--- config.mk ---
export PLATFORM = asap7
export DESIGN_NAME = uop_issue_scheduler
export DESIGN_NICKNAME = d
export VERILOG_FILES = /design/src/rtl/uop_issue_scheduler_pkg.sv /design/src/rtl/uop_issue_scheduler_fifo.sv /design/src/rtl/uop_issue_scheduler.sv
export SDC_FILE = /design/constraint.sdc
export NUM_CORES = 1
export LEC_CHECK = 0
export ABC_AREA = 1
export BUFFER_PORTS_ARGS = -buffer_cell BUFx2_ASAP7_75t_R
export CAP_MARGIN = 30
export CORE_ASPECT_RATIO = 1.25
export CORE_MARGIN = 1
export CORE_UTILIZATION = 50
export CORNER = WC
export CTS_CLUSTER_SIZE = 28
export DETAILED_ROUTE_END_ITERATION = 7
export PLACE_DENSITY = 0.7
export SYNTH_ARGS = -nofsm -noshare
export SYNTH_HDL_FRONTEND = slang
export SYNTH_HIERARCHICAL = 1
export SYNTH_MINIMUM_KEEP_SIZE = 0
export SYNTH_SLANG_ARGS = --single-unit
--- constraint.sdc ---
# times in ps, capacitances in fF
create_clock -name clk -period 1115 [get_ports clk]
set_clock_uncertainty 20 [all_clocks]
set_input_delay 167.25 -clock clk [delete_from_list [all_inputs] [get_ports clk]]
set_output_delay 167.25 -clock clk [all_outputs]
set_load 10 [all_outputs]
--- src/rtl/uop_issue_scheduler_pkg.sv ---
// Shared definitions for the uop issue scheduler.
// Holds the micro-op field layout (mirrors micro_operations.v), the class and
// operand-type encodings, the unit-select encodings and a class->unit helper.
package uop_issue_scheduler_pkg;

    // Field layout of a decoded uop
    localparam int unsigned UOP_W_DEF           = 64;
    localparam int unsigned REG_IDX_W           = 4;
    localparam int unsigned UOP_VALID_B         = 0;
    localparam int unsigned UOP_CLASS_LSB       = 1;
    localparam int unsigned UOP_CLASS_W         = 4;
    localparam int unsigned UOP_I_TYPE_LSB      = 5;
    localparam int unsigned UOP_I_TYPE_W        = 3;
    localparam int unsigned UOP_I_DST_0_LSB     = 8;
    localparam int unsigned UOP_I_DST_0_VALID_B = 12;
    localparam int unsigned UOP_I_SRC_0_LSB     = 13;
    localparam int unsigned UOP_I_SRC_1_LSB     = 17;
    localparam int unsigned UOP_I_SRC_2_LSB     = 21;

    // Uop class encodings
    localparam logic [UOP_CLASS_W-1:0] UOP_INTEGER   = 4'd1;
    localparam logic [UOP_CLASS_W-1:0] UOP_INTEGER_M = 4'd2;
    localparam logic [UOP_CLASS_W-1:0] UOP_LOAD      = 4'd3;
    localparam logic [UOP_CLASS_W-1:0] UOP_STORE     = 4'd4;

    // Operand type encodings
    localparam logic [UOP_I_TYPE_W-1:0] UOP_REG = 3'd0;
    localparam logic [UOP_I_TYPE_W-1:0] UOP_IMM = 3'd1;

    // Unit-select encodings
    typedef enum logic [1:0] {
        UNIT_NONE = 2'd0,
        UNIT_INT  = 2'd1,
        UNIT_INTM = 2'd2,
        UNIT_LSU  = 2'd3
    } unit_e;

    // Decoded view of the fields the scheduler looks at
    typedef struct packed {
        logic [UOP_CLASS_W-1:0]  cls;
        logic [UOP_I_TYPE_W-1:0] itype;
        logic [REG_IDX_W-1:0]    dst;
        logic                    dst_v;
        logic [REG_IDX_W-1:0]    src0;
        logic [REG_IDX_W-1:0]    src1;
        logic [REG_IDX_W-1:0]    src2;
    } uop_head_t;

    // Map a uop class to its execution unit; unknown classes get UNIT_NONE
    function automatic unit_e uop_unit(input logic [UOP_CLASS_W-1:0] cls);
        unit_e u;
        u = UNIT_NONE;
        case (cls)
            UOP_INTEGER:         u = UNIT_INT;
            UOP_INTEGER_M:       u = UNIT_INTM;
            UOP_LOAD, UOP_STORE: u = UNIT_LSU;
            default:             u = UNIT_NONE;
        endcase
        return u;
    endfunction

endpackage

--- src/rtl/uop_issue_scheduler_fifo.sv ---
// uop_fifo: parameterised synchronous FIFO with flush.
// Ports: clk, rst (sync, active-high), flush, push/push_data, pop/pop_data
// (registered head), full, empty, count (occupancy).
module uop_fifo #(
    parameter int unsigned DEPTH = 4,
    parameter int unsigned W     = 64
) (
    input  logic                   clk,
    input  logic                   rst,
    input  logic                   flush,
    input  logic                   push,
    input  logic [W-1:0]           push_data,
    input  logic                   pop,
    output logic [W-1:0]           pop_data,
    output logic                   full,
    output logic                   empty,
    output logic [$clog2(DEPTH):0] count
);
    localparam int unsigned PTR_W = $clog2(DEPTH);
    localparam int unsigned CNT_W = PTR_W + 1;

    logic [W-1:0]     mem [DEPTH];
    logic [PTR_W-1:0] wr_ptr;
    logic [PTR_W-1:0] rd_ptr;
    logic             do_push;
    logic             do_pop;

    assign full     = (count == CNT_W'(DEPTH));
    assign empty    = (count == '0);
    assign do_push  = push && !full;
    assign do_pop   = pop && !empty;
    assign pop_data = mem[rd_ptr];

    // Pointers wrap naturally because DEPTH is a power of two
    always_ff @(posedge clk) begin
        if (rst || flush) begin
            wr_ptr <= '0;
            rd_ptr <= '0;
            count  <= '0;
        end else begin
            if (do_push) wr_ptr <= wr_ptr + PTR_W'(1);
            if (do_pop)  rd_ptr <= rd_ptr + PTR_W'(1);
            case ({do_push, do_pop})
                2'b10:   count <= count + CNT_W'(1);
                2'b01:   count <= count - CNT_W'(1);
                default: count <= count;
            endcase
        end
    end

    // Storage needs no reset; pointers define what is valid
    always_ff @(posedge clk) begin
        if (do_push) mem[wr_ptr] <= push_data;
    end

endmodule

--- src/rtl/uop_issue_scheduler.sv ---
// uop_issue_scheduler: in-order issue of decoded uops to int / intm / lsu units.
// Ports: clk, rst (sync, active-high); uop_valid_i/uop_i/uop_ready_o decode side;
// flush_i; wb_valid_i/wb_dst_i writeback; intm_ready_i, lsu_ready_i unit ready;
// iss_uop_o shared issue bus, int/intm/lsu_valid_o, stall_hazard_o, count_o.
module uop_issue_scheduler
    import uop_issue_scheduler_pkg::*;
#(
    parameter int unsigned DEPTH = 4,
    parameter int unsigned UOP_W = 64,
    parameter int unsigned NREG  = 16
) (
    input  logic                   clk,
    input  logic                   rst,
    input  logic                   uop_valid_i,
    input  logic [UOP_W-1:0]       uop_i,
    output logic                   uop_ready_o,
    input  logic                   flush_i,
    input  logic                   wb_valid_i,
    input  logic [REG_IDX_W-1:0]   wb_dst_i,
    input  logic                   intm_ready_i,
    input  logic                   lsu_ready_i,
    output logic [UOP_W-1:0]       iss_uop_o,
    output logic                   int_valid_o,
    output logic                   intm_valid_o,
    output logic                   lsu_valid_o,
    output logic                   stall_hazard_o,
    output logic [$clog2(DEPTH):0] count_o
);
    logic [UOP_W-1:0] head;
    logic             empty;
    logic             full;
    logic             push;
    logic             pop;
    logic             drop;
    logic             head_live;
    logic             hazard;
    logic             set_busy;
    logic [NREG-1:0]  busy;
    logic [NREG-1:0]  busy_nxt;
    uop_head_t        hf;
    unit_e            unit;

    // Bubbles (valid bit clear) are accepted but never stored
    assign push        = uop_valid_i && !full && uop_i[UOP_VALID_B] && !flush_i;
    assign uop_ready_o = !full;

    uop_fifo #(
        .DEPTH (DEPTH),
        .W     (UOP_W)
    ) u_fifo (
        .clk       (clk),
        .rst       (rst),
        .flush     (flush_i),
        .push      (push),
        .push_data (uop_i),
        .pop       (pop),
        .pop_data  (head),
        .full      (full),
        .empty     (empty),
        .count     (count_o)
    );

    // Decode the head fields the scheduler needs
    always_comb begin
        hf       = '0;
        hf.cls   = head[UOP_CLASS_LSB +: UOP_CLASS_W];
        hf.itype = head[UOP_I_TYPE_LSB +: UOP_I_TYPE_W];
        hf.dst   = head[UOP_I_DST_0_LSB +: REG_IDX_W];
        hf.dst_v = head[UOP_I_DST_0_VALID_B];
        hf.src0  = head[UOP_I_SRC_0_LSB +: REG_IDX_W];
        hf.src1  = head[UOP_I_SRC_1_LSB +: REG_IDX_W];
        hf.src2  = head[UOP_I_SRC_2_LSB +: REG_IDX_W];
    end

    assign unit = uop_unit(hf.cls);

    // RAW on checked sources plus WAW on the destination
    always_comb begin
        hazard = busy[hf.src0];
        if (hf.itype != UOP_IMM) hazard = hazard | busy[hf.src1] | busy[hf.src2];
        if (hf.dst_v)            hazard = hazard | busy[hf.dst];
    end

    // Valids present the head whenever it is clear to go; transfer needs unit ready
    assign head_live      = !empty && !flush_i && !rst;
    assign int_valid_o    = head_live && !hazard && (unit == UNIT_INT);
    assign intm_valid_o   = head_live && !hazard && (unit == UNIT_INTM);
    assign lsu_valid_o    = head_live && !hazard && (unit == UNIT_LSU);
    assign drop           = head_live && (unit == UNIT_NONE);
    assign stall_hazard_o = !empty && !rst && (unit != UNIT_NONE) && hazard;
    assign iss_uop_o      = head;

    assign pop = int_valid_o
               | (intm_valid_o && intm_ready_i)
               | (lsu_valid_o && lsu_ready_i)
               | drop;
    assign set_busy = pop && !drop && hf.dst_v;

    // Writeback clears first so a same-cycle issue set wins
    always_comb begin
        busy_nxt = busy;
        if (wb_valid_i) busy_nxt[wb_dst_i] = 1'b0;
        if (set_busy)   busy_nxt[hf.dst]   = 1'b1;
    end

    always_ff @(posedge clk) begin
        if (rst || flush_i) busy <= '0;
        else                busy <= busy_nxt;
    end

endmodule
# Yosys cells after proc, flatten, opt, wreduce, memory -nomap -nowiden
# Memories as Yosys holds them, arrays and structs flattened. A register that Yosys moved wholly into a read port is not among the register bits.
# Cells that the tools add are included.
classes:
  add_sub_neg: 4
  mul: 0
  n_div: 0
  magnitude_cmp: 7
  eq_ne: 11
  shifts: 0
  mux: 22
  bitwise_logic: 9
  n_reduce_logical: 33
op_table:
  columns: ["operator", "n"]
  rows:
  - ["$mux 16", 2]
  - ["$lt 4x5->1 const B", 5]
  - ["$logic_and 1x1->1", 21]
  - ["$and 16x16->16", 1]
  - ["$bmux 1 s4", 4]
  - ["$not 16->16", 1]
  - ["$or 16x16->16", 1]
  - ["$mux 1", 10]
  - ["$demux 1 s4", 2]
  - ["$eq 4x2->1 const B", 2]
  - ["$ge 4x1->1 const B", 2]
  - ["$eq 2x2->1 const B", 3]
  - ["$logic_not 1->1", 6]
  - ["$or 1x1->1", 6]
  - ["$pmux 2 s3", 1]
  - ["$pmux 3 s2", 1]
  - ["$add 2x1->2 const B", 2]
  - ["$eq 2x1->1 const B", 2]
  - ["$eq 4x1->1 const B", 1]
  - ["$eq 4x3->1 const B", 1]
  - ["$mux 2", 2]
  - ["$reduce_bool 2->1", 2]
  - ["$add 3x1->3 const B", 1]
  - ["$eq 3x3->1 const B", 1]
  - ["6 further kinds", 6]
totals:
  register_bits: 23
  latch_bits: 0
  ram_bits: 256
  mem_bits_ro: 0
  input_bits: 75
  out_inout_bits: 72
  wordCells: 91
  mem_count: 1
memory_table:
  columns: ["name", "depth", "word_bits", "read_ports", "rd_ports_with_merged_regs", "write_ports", "line_no", "rtl"]
  rows:
  - ["u_fifo.mem", 4, 64, 1, 1, 1, "uop_issue_scheduler_fifo.sv:22", "logic [W-1:0] mem [DEPTH];"]

# Logic depth before layout (Yosys ltp)
# Gate-level depths: netlist of the first run.
depth:
  ltp_word: 17
  mapped_depth: 24
  depth_no_buf: 21

# Modules after synthesis
# The synthesis of the first run kept the hierarchy.
modules_own_cells:
  columns: ["mod", "n_inst", "cells_each", "area_per_inst_um2", "seq_area_each_um2"]
  rows:
  - ["uop_fifo", 1, 1241, 167.597, 77.274]
  - ["uop_issue_scheduler", 1, 279, 30.866, 4.666]

# Worst setup path before layout of the first run
# OpenSTA, ideal clock, no wires.
synth_path:
  path_kind: "reg2reg"
  start: "reg (tool-made name)"
  end: "reg u_fifo.count[0]"
  setup_ps: 28.9
  arrival_time_ps: 900.6
  required_ps: 1066.1
  path_slack_ps: 165.4
  path_stages_with_launch: 23
  path_buffers: 3
  synth_period_minus_slack_ps: 949.6
  cell_sequence: "DFFHQNx1 INVx1 BUFx2 BUFx2 AO21x1 AO21x1 NAND2x1 BUFx6f INVx4 AOI21x1 OAI21x1 AOI21x1 NAND2x1 NAND2x1 NOR2x2 NAND3x2 NOR2x2 AOI21x1 NAND3x1 OAI21x1 XNOR2x2 AOI21x1 OA21x2"
synth_rtl:
  columns: ["element", "line_no", "rtl"]
  rows:
  - ["end signal: assignment", "uop_issue_scheduler_fifo.sv:44", "2'b10: count <= count + CNT_W'(1);"]
  - ["end signal: assignment", "uop_issue_scheduler_fifo.sv:45", "2'b01: count <= count - CNT_W'(1);"]
  - ["end signal: assignment", "uop_issue_scheduler_fifo.sv:46", "default: count <= count;"]
  - ["end: declaration", "uop_issue_scheduler_fifo.sv:17", "output logic [$clog2(DEPTH):0] count"]

==> summary.txt, run 1 <==
Clock tree
  • Post-CTS Hold Fix Bufs: 0
  • Clock Sinks: 281
  • Max clock buf depth: 3
  • Post-CTS Resized: 0
  • Num CTS Buffers: 17
  • Htree depth: 1
  • Clock latency on the worst-skew pair: about 120 ps
  • Root Driver: BUFx8
  • Clock-pin slew on the worst setup and hold paths: 24 ps
  • CTS tree: done
  • Post-CTS Setup Inserts: 0

Floorplan
  • Die H: 24.3 µm
  • I/O pin cnt: 147
  • Width of the die: 19.8 µm
  • Initial Util: 0.505
  • FP Rows: 82
  • Core Area: just under 400 µm²
  • Die area: 481 µm²

Global route
  • Vias in the first global route: approximately 12k
  • First-pass GRT wire length: around 6000 µm
  • Grt ovf: 0
  • All-Layer GR Usage: 0.0950
  • Pin count of the biggest net entering global routing: between 90 and 100

Route
  • M4 WL: approximately 270 µm
  • Wire length on M2: 1540 µm
  • First DRT Iteration DRCs: about 280
  • Detailed-route wire length per cell: approximately 2.2 µm
  • DRC Markers: 0
  • DR vias/cell: a little over 7
  • First-pass DRT Iterations: 4
  • Final WL: roughly 3800 µm
  • Routed vias: 12.8k
  • Antenna-violating nets left: 0
  • M3 wire len: 1870 µm

Setup path
  • Kind of end point of the critical path: output port
  • CP Data Required Time: about 930 ps
  • Crit start category: register
  • CP arrival: slightly below 900 ps
  • Setup CP Type: register to output port
  • Crit path max fanout: 93

Min path
  • Min-Delay Path Class: input port to register

STA
  • Rel. slew slack: 0.256
  • Final Hold Viols: 0
  • Actual slew at the worst max-slew pin: 238 ps
  • Final setup viols: 0
  • Max Fclk: approximately 930 MHz
  • Final cycle utilization of the critical path: 0.967
  • Post-route setup TNS: 0 ps
  • Final Slew Violations: 0
  • RSZ-0062 raised after global routing: false
  • Tmin final: 1078 ps

Power
  • VDD IR max: roughly 1.1 mV
  • PwrDens: 2980 nW/µm²
  • Pleak: around 2600 nW

Place
  • Port buffer count: ~150
  • GP Congestion: 0.552
  • Dpl hpwl: ~2500 µm
  • DP Cell Count: between 1.5k and 2k

Finish
  • Ant diodes: 0
  • Area grow syn2layout: 6.39%
  • Final std cells w/o fill: 1769
  • Share of cells above drive strength 1: 0.256
  • Final net count: ~1.7k

Logic synthesis
  • Cell Area, Synth: 198 µm²
  • Unique cell type count in the Yosys netlist: 32
  • Mapped Nets: ~1.6k
  • Number of synthesis warnings: 33
  • Register area share after synthesis: 0.413
  • Syn Inst Count: around 1.5k
  • Mean Syn Cell Area: 0.131 µm²
  • #FFs+latches synth: between 200 and 300

Run
  • Max cap viols: 0

Outcome
  • Outcome: finished, final reports clean
-- layer usage --
| layer | GRT usage | share of wire | vias to the layer above |
|---|---|---|---|
| M1 | - | - | 5242 |
| M2 | 0.218 | 0.40 | 6964 |
| M3 | 0.199 | 0.49 | 515 |
| M4 | 0.0216 | 0.071 | 115 |
| M5 | 0.0225 | 0.034 | 0 |
| M6 | 0 | 0 | 0 |
| M7 | 0 | 0 | - |
-- registers in the layout, summed over array words and instances, names as in the netlist, named ones only --
register,cells
u_fifo/rd_ptr,2
busy,16
u_fifo/wr_ptr,2
u_fifo/count,3
u_fifo/mem,256
-- Yosys cell counts (all sizes together) --
library cell,instances,area share
AND2,10,0.0047
INV,41,0.011
OAI21,26,0.015
NAND3,5,0.0047
AOI221,1,0.0010
AND4,2,0.0010
OR4,1,0.00051
OA211,1,0.00059
AND3,25,0.012
NOR2,170,0.076
OA21,131,0.067
NAND2,241,0.11
AOI21,63,0.037
XNOR2,1,0.00081
AO21,407,0.18
OR3,6,0.0026
DFFHQN,281,0.41
BUF,108,0.060
-- critical path, cell delays in order (launching register included) --
cell and delay [ps]:
DFFHQNx3 117, BUFx6f 80, AO21x1 55, AO21x1 38, NAND2x1 90, INVx4 47, AOI21x1 29, OAI21x1 26
AOI21x1 21, NAND2x1 17, NAND2x1 31, NOR2x2 32, NAND3x2 44, INVx1 31, AND2x2 36, BUFx2 53
-- where the power goes --
part	switching, mW	leakage (nW)	internal, mW
clock network	0.0812	147	0.0978
logic	0.0981	1570	0.0657
registers	0.0142	898	0.270
total	0.194	2610	0.434
-- through the flow --
stage | util | setup slack, ps | area, µm² | power (mW) | hold WS (ps)
6_report | 0.537 | 37.1 | 211 | 0.630 | 64.6
5_1_grt | 0.537 | 2.81 | 211 | 0.647 | 57.9
4_1_cts | 0.536 | 10.8 | 211 | 0.633 | 61.2
3_5_place_dp | 0.518 | 134 | 204 | 0.458 | 75.7
3_3_place_gp | 0.518 | 145 | 204 | 0.457 | 75.9
2_1_floorplan | - | 165 | 198 | 0.435 | 74.0
-- kinds of logic after synthesis --
group           Yosys count  synth area share
compound gates          629             0.304
xor+xnor                  1          0.000808
buf+inv                 149            0.0710
flops                   281             0.413
simple gates            460             0.212
-- final timing paths --
path,cells past startpoint,slack (ps),startpoint,endpoint
max,15,37,register,lsu_valid_o
min,2,65,uop_i[51],u_fifo/mem[0][51]
max reg2reg,19,153,register,u_fifo/count[0]
min reg2reg,2,76,u_fifo/mem[3][45],u_fifo/mem[3][45]
-- final cells by class --
| class | instances | area, µm² |
|---|---|---|
| clock buffer | 26 | 6.60 |
| clock inverter | 3 | 0.554 |
| fill | 2120 | 182 |
| inverter | 41 | 2.22 |
| multi-input combinational | 1090 | 103 |
| sequential | 281 | 82.0 |
| tap | 164 | 4.78 |
| timing repair buffer | 164 | 12.4 |
-- cells in the final DEF (no fill, tap or decap), types with 3 or more instances in the layout --
master | Yosys | final
AND2x2 | 9 | 9
AND3x1 | 23 | 23
AO21x1 | 367 | 367
AO21x2 | 40 | 40
AOI21x1 | 63 | 63
BUFx10 | 0 | 3
BUFx16f | 0 | 14
BUFx2 | 56 | 155
BUFx4f | 8 | 4
BUFx5 | 0 | 6
BUFx8 | 0 | 3
DFFHQNx1 | 281 | 279
INVx1 | 32 | 30
INVx2 | 4 | 4
INVx3 | 2 | 4
INVx4 | 2 | 3
NAND2x1 | 228 | 225
NAND2x2 | 13 | 16
NAND3x1 | 4 | 4
NOR2x1 | 167 | 167
NOR2x2 | 3 | 3
OA21x2 | 131 | 131
OAI21x1 | 26 | 26
OR3x1 | 6 | 6
Power figures use the tool's default switching activity.
==> inputs of run 2 (changes only) <==
--- a/config.mk
+++ b/config.mk
@@ -10,7 +10,7 @@
 export CAP_MARGIN = 30
 export CORE_ASPECT_RATIO = 1.25
 export CORE_MARGIN = 1
-export CORE_UTILIZATION = 50
+export CORE_UTILIZATION = 49
 export CORNER = WC
 export CTS_CLUSTER_SIZE = 28
 export DETAILED_ROUTE_END_ITERATION = 7
==> summary.txt, run 2 (synthesis gave the netlist of run 1 again) <==
Outcome
  • Outcome: finished, final reports clean (unchanged)

Finish
  • Final std cells w/o fill: 1777 (was 1769)
  • Largest regs: u_fifo/mem x256, busy x16, u_fifo/count x3 (unchanged)
  • Area grow syn2layout: 6.57% (was 6.39%)
  • Share of cells above drive strength 1: 0.257 (was 0.256)
  • Largest register FFs: 256 (unchanged)
  • Final net count: 1675 (was 1670)
  • Commonest non-fill, non-tap cell in the layout: AO21x1 (unchanged)
  • Most frequent cells in the layout: AO21x1 (367), DFFHQNx1 (279), NAND2x1 (228), NOR2x1 (167), BUFx2 (157) (was AO21x1 (367), DFFHQNx1 (279), NAND2x1 (225), NOR2x1 (167), BUFx2 (155))
  • Ant diodes: 0 (unchanged)
  • Register with the most flip-flops: u_fifo/mem (unchanged)

Power
  • PwrDens: 2950 nW/µm² (was 2980 nW/µm²)
  • Logic pwr share: 0.265 (was 0.263)
  • VDD IR max: 1.46 mV (was 1.09 mV)
  • Clock Power Share: 0.278 (was 0.284)
  • Psw: 0.198 mW (was 0.194 mW)
  • Register share of total power: 0.457 (was 0.453)
  • Pleak: 2610 nW (about the same)
  • Sw Ratio: 0.317 (was 0.307)
  • Power Total: 0.624 mW (was 0.630 mW)
  • Pint: 0.424 mW (was 0.434 mW)

Setup path
  • CP arrival: 885 ps (was 891 ps)
  • Kind of end point of the critical path: output port (unchanged)
  • Slowest cell on the critical path: DFFHQNx3 (unchanged)
  • Max incr delay on CP: 150 ps (was 117 ps)
  • R2R depth: 20 (was 19)
  • Crit start category: register (unchanged)
  • Setup CP Type: register to output port (unchanged)
  • Worst Path Buf+Inv: 4 (unchanged)
  • Crit-path cells: BUFx4f > AO21x1 > AO21x1 > NAND2x1 > BUFx2 > NOR2x1 > OAI21x1 > AOI21x1 > NOR2x1 > AOI21x1 > NOR2x2 > NAND3x2 > INVx1 > AND2x2 > BUFx2 (was BUFx6f > AO21x1 > AO21x1 > NAND2x1 > INVx4 > AOI21x1 > OAI21x1 > AOI21x1 > NAND2x1 > NAND2x1 > NOR2x2 > NAND3x2 > INVx1 > AND2x2 > BUFx2)
  • CP Data Required Time: 928 ps (about the same)
  • Crit path max fanout: 50 (was 93)
  • Crit. path cell count: 15 (unchanged)
  • Crit path max-delay family: buffers and inverters (was simple AND/OR/NAND/NOR gates)

STA
  • Final Hold Viols: 0 (unchanged)
  • RSZ-0062 raised after global routing: false (unchanged)
  • Final cycle utilization of the critical path: 0.962 (was 0.967)
  • Hold Slack: 57.8 ps (was 64.6 ps)
  • Tmin final: 1073 ps (was 1078 ps)
  • Post-route setup TNS: 0 ps (unchanged)
  • Max Fclk: 932 MHz (was 928 MHz)
  • Actual slew at the worst max-slew pin: 247 ps (was 238 ps)
  • Final setup viols: 0 (unchanged)
  • Final Slew Violations: 0 (unchanged)
  • Rel. slew slack: 0.227 (was 0.256)

Global route
  • All-Layer GR Usage: 0.0938 (was 0.0950)
  • First-pass GRT wire length: 6090 µm (was 6050 µm)
  • Vias in the first global route: 12.1k (was 12.2k)
  • Pin count of the biggest net entering global routing: 79 (was 94)
  • Grt ovf: 0 (unchanged)

Floorplan
  • Core Area: 402 µm² (was 393 µm²)
  • Die H: 24.5 µm (was 24.3 µm)
  • Die area: 490 µm² (was 481 µm²)
  • FP Rows: 83 (was 82)
  • Initial Util: 0.494 (was 0.505)
  • Width of the die: 20 µm (was 19.8 µm)
  • I/O pin cnt: 147 (unchanged)

Place
  • Port buffer count: 146 (unchanged)
  • Dpl hpwl: 2530 µm (was 2480 µm)
  • DP Cell Count: 1747 (was 1740)
  • GP Congestion: 0.539 (was 0.552)

Route
  • Wire length on M2: 1560 µm (was 1540 µm)
  • M4 WL: 267 µm (was 271 µm)
  • Routed vias: 12.8k (about the same)
  • Antenna-violating nets left: 0 (unchanged)
  • DR vias/cell: 7.18 (was 7.26)
  • First-pass DRT Iterations: 4 (unchanged)
  • First DRT Iteration DRCs: 298 (was 276)
  • Final WL: 3820 µm (was 3810 µm)
  • Detailed-route wire length per cell: 2.15 µm (was 2.16 µm)
  • M3 wire len: 1860 µm (was 1870 µm)
  • DRC Markers: 0 (unchanged)

Clock tree
  • Post-CTS Setup Inserts: 0 (unchanged)
  • Num CTS Buffers: 17 (unchanged)
  • Max clock buf depth: 3 (unchanged)
  • CTS tree: done (unchanged)
  • Clock latency on the worst-skew pair: 126 ps (was 122 ps)
  • Clock Sinks: 281 (unchanged)
  • Clock-pin slew on the worst setup and hold paths: 30 ps (was 24 ps)
  • Htree depth: 1 (unchanged)
  • Root Driver: BUFx8 (unchanged)

Run
  • Max cap viols: 0 (unchanged)

Min path
  • Hold Crit Depth: 2 (unchanged)
  • Min-Delay Path Class: input port to register (unchanged)
-- run 2: cell types whose count changed in the layout (fill, tap and decap cells not counted), sizes merged --
cell	before	now
CKINVDC	1	3
INV	43	47
-- run 2: power groups by stage --
stage                     clock network, mW  logic (mW)  registers (mW)
after floorplan                           0       0.144           0.291
after global placement                    0       0.165           0.293
after detailed placement                  0       0.166           0.293
after CTS                             0.176       0.166           0.285
after global routing                  0.183       0.172           0.286
final                                 0.173       0.166           0.285
-- run 2: path summary, 6_finish.rpt --
| path | start | end | slack (ps) |
|---|---|---|---|
| hold / removal | uop_i[26] | u_fifo/mem[1][26] | 58 |
| setup reg to reg | register | u_fifo/count[2] | 158 |
| hold reg to reg | u_fifo/rd_ptr[1] | register | 76 |
| setup / recovery | register | lsu_valid_o | 42 |
-- run 2: timing repair --
item,in CTS,in global routing
hold buffers,0,0
setup endpoints to repair,0,1
resized for setup,0,2
-- run 2: final cells by class --
type | instances | area, µm²
multi-input combinational | 1090 | 102
clock buffer | 21 | 5.66
tap | 166 | 4.84
inverter | 41 | 2.22
fill | 2110 | 190
clock inverter | 9 | 1.57
sequential | 281 | 82.0
timing repair buffer | 169 | 12.8
-- run 2: metal layers --
layer / global-route usage / part of all wire
M7: 0 / 0
M6: 0 / 0
M5: 0.0243 / 0.037
M4: 0.0218 / 0.070
M3: 0.196 / 0.49
M2: 0.213 / 0.41
-- run 2: through the flow --
step / setup slack, ps / cell area (µm²) / util
floorplan: 165 / 198 / -
global placement: 157 / 204 / 0.508
detailed placement: 150 / 204 / 0.508
CTS: 23.7 / 211 / 0.526
global route: 10.9 / 211 / 0.526
finish: 42.5 / 211 / 0.526
==> inputs of run 3 (changes only) <==
--- a/config.mk
+++ b/config.mk
@@ -5,7 +5,6 @@
 export SDC_FILE = /design/constraint.sdc
 export NUM_CORES = 1
 export LEC_CHECK = 0
-export ABC_AREA = 1
 export BUFFER_PORTS_ARGS = -buffer_cell BUFx2_ASAP7_75t_R
 export CAP_MARGIN = 30
 export CORE_ASPECT_RATIO = 1.25
==> summary.txt, run 3 <==
Outcome
  • Outcome: finished, final reports clean (unchanged)

Logic synthesis
  • Mean Syn Cell Area: 0.125 µm² (was 0.131 µm²)
  • #FFs+latches synth: 281 (unchanged)
  • Unique cell type count in the Yosys netlist: 33 (was 32)
  • Syn Inst Count: 1626 (was 1520)
  • Main synth FF type: DFFHQNx1 (unchanged)
  • Most frequent cell after synthesis: AO21x1 (unchanged)
  • Number of synthesis warnings: 33 (unchanged)
  • Commonest cells in the netlist: AO21x1 (345), DFFHQNx1 (281), NOR2x1 (204) (was AO21x1 (367), DFFHQNx1 (281), NAND2x1 (228))
  • Cell Area, Synth: 203 µm² (was 198 µm²)
  • Synth area leader: DFFHQNx1 (unchanged)
  • Top cell type's share of synthesized area: 0.404 (was 0.413)
  • Mapped Nets: 1701 (was 1595)
  • Top post-synthesis cells by area: DFFHQNx1 (40%), AO21x1 (15%), NOR2x1 (8.8%), AOI21x1 (7.4%), OA211x2 (5.7%) (was DFFHQNx1 (41%), AO21x1 (16%), NAND2x1 (10%), NOR2x1 (7.4%), OA21x2 (6.7%))
  • Register area share after synthesis: 0.404 (was 0.413)
  • Post-synth ARST share: 0 (unchanged)

STA
  • Final setup viols: 0 (unchanged)
  • Final cycle utilization of the critical path: 0.970 (was 0.962)
  • Actual slew at the worst max-slew pin: 259 ps (was 247 ps)
  • Rel. slew slack: 0.192 (was 0.227)
  • Worst setup margin: 33.4 ps (was 42.5 ps)
  • Final Slew Violations: 0 (unchanged)
  • RSZ-0062 raised after global routing: false (unchanged)
  • Final Hold Viols: 0 (unchanged)
  • Max Fclk: 925 MHz (was 932 MHz)
  • Tmin final: 1082 ps (was 1073 ps)
  • Post-route setup TNS: 0 ps (unchanged)
  • Hold Slack: 65.0 ps (was 57.8 ps)

Power
  • Sw Ratio: 0.300 (was 0.317)
  • Register share of total power: 0.469 (was 0.457)
  • PwrDens: 2860 nW/µm² (was 2950 nW/µm²)
  • VDD IR max: 1.09 mV (was 1.46 mV)
  • Pleak: 2660 nW (was 2610 nW)
  • Logic pwr share: 0.250 (was 0.265)
  • Clock Power Share: 0.281 (was 0.278)
  • Psw: 0.185 mW (was 0.198 mW)
  • Pint: 0.428 mW (was 0.424 mW)

Setup path
  • Crit start category: register (unchanged)
  • Flop2flop setup slack: 175 ps (was 158 ps)
  • Max incr delay on CP: 110 ps (was 150 ps)
  • Crit-path cells: INVx2 > OA211x2 > AO21x1 > NAND2x1 > OA211x2 > OR3x1 > AO22x1 > OA33x2 > NOR2x1 > AND5x1 > BUFx2 (was BUFx4f > AO21x1 > AO21x1 > NAND2x1 > BUFx2 > NOR2x1 > OAI21x1 > AOI21x1 > NOR2x1 > AOI21x1 > NOR2x2 > NAND3x2 > INVx1 > AND2x2 > BUFx2)
  • Crit path max fanout: 33 (was 50)
  • Reg-to-Reg End: u_fifo/rd_ptr[1] (was u_fifo/count[2])
  • CP arrival: 894 ps (was 885 ps)
  • Slowest cell on the critical path: DFFHQNx3 (unchanged)
  • Crit path max-delay family: compound AO/OA/AOI/OAI gates (was buffers and inverters)
  • CP Data Required Time: 928 ps (about the same)
  • Top cell by count, worst path: OA211x2
  • Worst Path Buf+Inv: 2 (was 4)
  • R2R depth: 14 (was 20)
  • Setup CP Type: register to output port (unchanged)
  • Kind of end point of the critical path: output port (unchanged)

Global route
  • All-Layer GR Usage: 0.0986 (was 0.0938)
  • First-pass GRT wire length: 6460 µm (was 6090 µm)
  • Global routing usage on M3: 0.212 (was 0.196)
  • Vias in the first global route: 12.7k (was 12.1k)
  • GR Util M2: 0.220 (was 0.213)
  • GR Layer Usage M4: 0.0202 (was 0.0218)
  • Grt ovf: 0 (unchanged)
  • GR peak layer: M2 (unchanged)
  • Pin count of the biggest net entering global routing: 68 (was 79)

Min path
  • Min-Delay Path Class: input port to register (unchanged)
  • Hold Path Origin: uop_i[3] (was uop_i[26])
  • Hold Crit Depth: 2 (unchanged)
  • Min-Delay Endpoint: u_fifo/mem[0][3] (was u_fifo/mem[1][26])

Route
  • First DRT Iteration DRCs: 319 (was 298)
  • Detailed-route wire length per cell: 2.23 µm (was 2.15 µm)
  • Antenna-violating nets left: 0 (unchanged)
  • DRC Markers: 0 (unchanged)
  • Final WL: 4150 µm (was 3820 µm)
  • DR vias/cell: 7.38 (was 7.18)
  • First-pass DRT Iterations: 4 (unchanged)
  • Routed vias: 13.7k (was 12.8k)

Place
  • DP Cell Count: 1828 (was 1747)
  • Port buffer count: 146 (unchanged)
  • Dpl hpwl: 2650 µm (was 2530 µm)
  • Setup slack at placement: 91.8 ps (was 150 ps)
  • GP Congestion: 0.563 (was 0.539)

Finish
  • Area grow syn2layout: 5.87% (was 6.57%)
  • Finished Core Util: 0.528 (was 0.526)
  • Final std cells w/o fill: 1862 (was 1777)
  • Commonest non-fill, non-tap cell in the layout: AO21x1 (unchanged)
  • Largest register FFs: 256 (unchanged)
  • Most frequent cells in the layout: AO21x1 (342), DFFHQNx1 (277), NOR2x1 (204), INVx1 (169), BUFx2 (157) (was AO21x1 (367), DFFHQNx1 (279), NAND2x1 (228), NOR2x1 (167), BUFx2 (157))
  • Ant diodes: 0 (unchanged)
  • Filler Cells Inserted: 2191 (was 2110)
  • Register with the most flip-flops: u_fifo/mem (unchanged)
  • Largest regs: u_fifo/mem x256, busy x16, u_fifo/count x3 (unchanged)
  • Share of cells above drive strength 1: 0.226 (was 0.257)
  • Final net count: 1762 (was 1675)

Clock tree
  • CTS tree: done (unchanged)
  • Num CTS Buffers: 17 (unchanged)
  • Clock latency on the worst-skew pair: 120 ps (was 126 ps)
  • Clock Sinks: 281 (unchanged)
  • Clock-pin slew on the worst setup and hold paths: 24 ps (was 30 ps)
  • Post-CTS Hold Fix Bufs: 0 (unchanged)
  • Max clock buf depth: 3 (unchanged)
  • Htree depth: 1 (unchanged)
  • Root Driver: BUFx8 (unchanged)

Run
  • Max cap viols: 0 (unchanged)

Floorplan
  • Die area: 500 µm² (was 490 µm²)
  • I/O pin cnt: 147 (unchanged)
  • Width of the die: 20.2 µm (was 20 µm)
  • Initial Util: 0.499 (was 0.494)
  • Die H: 24.8 µm (was 24.5 µm)
  • FP Rows: 83 (unchanged)
  • Core Area: 407 µm² (was 402 µm²)
## run 3: worst max-delay path by stage
stage | startpoint | to | depth (start not counted)
finish | register | int_valid_o | 11
global route | register | int_valid_o | 12
CTS | register | int_valid_o | 12
detailed placement | register | int_valid_o | 10
global placement | register | int_valid_o | 10
floorplan | register | int_valid_o | 13
## run 3: cell families after synthesis
logic type | share of synthesized area
AO/OA/AOI/OAI | 0.321
XOR/XNOR | 0.00316
buffers and inverters | 0.0998
flip-flops | 0.404
AND/OR/NAND/NOR | 0.172
## run 3: metal layers
| layer | up-vias | routed length [µm] |
|---|---|---|
| M1 | 5576 | - |
| M2 | 7422 | 1610 |
| M3 | 645 | 2090 |
| M4 | 106 | 323 |
| M5 | 0 | 131 |
| M6 | 0 | 0 |
| M7 | - | 0 |
## run 3: through the flow
step / area (µm²) / power [mW]
6_report: 215 / 0.615
5_1_grt: 215 / 0.632
4_1_cts: 214 / 0.618
3_5_place_dp: 207 / 0.450
3_3_place_gp: 207 / 0.449
2_1_floorplan: 203 / 0.427
## run 3: power by group through the flow
stage	combinational [mW]	sequential [mW]	clock, mW
2_1_floorplan	0.133	0.295	0
3_3_place_gp	0.153	0.296	0
3_5_place_dp	0.154	0.297	0
4_1_cts	0.154	0.289	0.175
5_1_grt	0.160	0.290	0.182
6_report	0.154	0.289	0.173
## run 3: area by class of cell
class | count | area (µm²) | area share
well taps | 166 | 4.84 | 0.0225
inverters | 170 | 7.45 | 0.0347
repair buffers | 171 | 12.9 | 0.0602
flip-flops and latches | 281 | 82.1 | 0.382
multi-input cells | 1046 | 101 | 0.469
clock inverters | 4 | 0.598 | 0.00278
clock buffers | 24 | 6.18 | 0.0288
## run 3: what timing repair did
item                                    in CTS  in global routing
endpoints found under the setup margin       4                  3
hold endpoints to repair                     0                  0
setup buffers                                1                  5
resized for setup                            3                  2
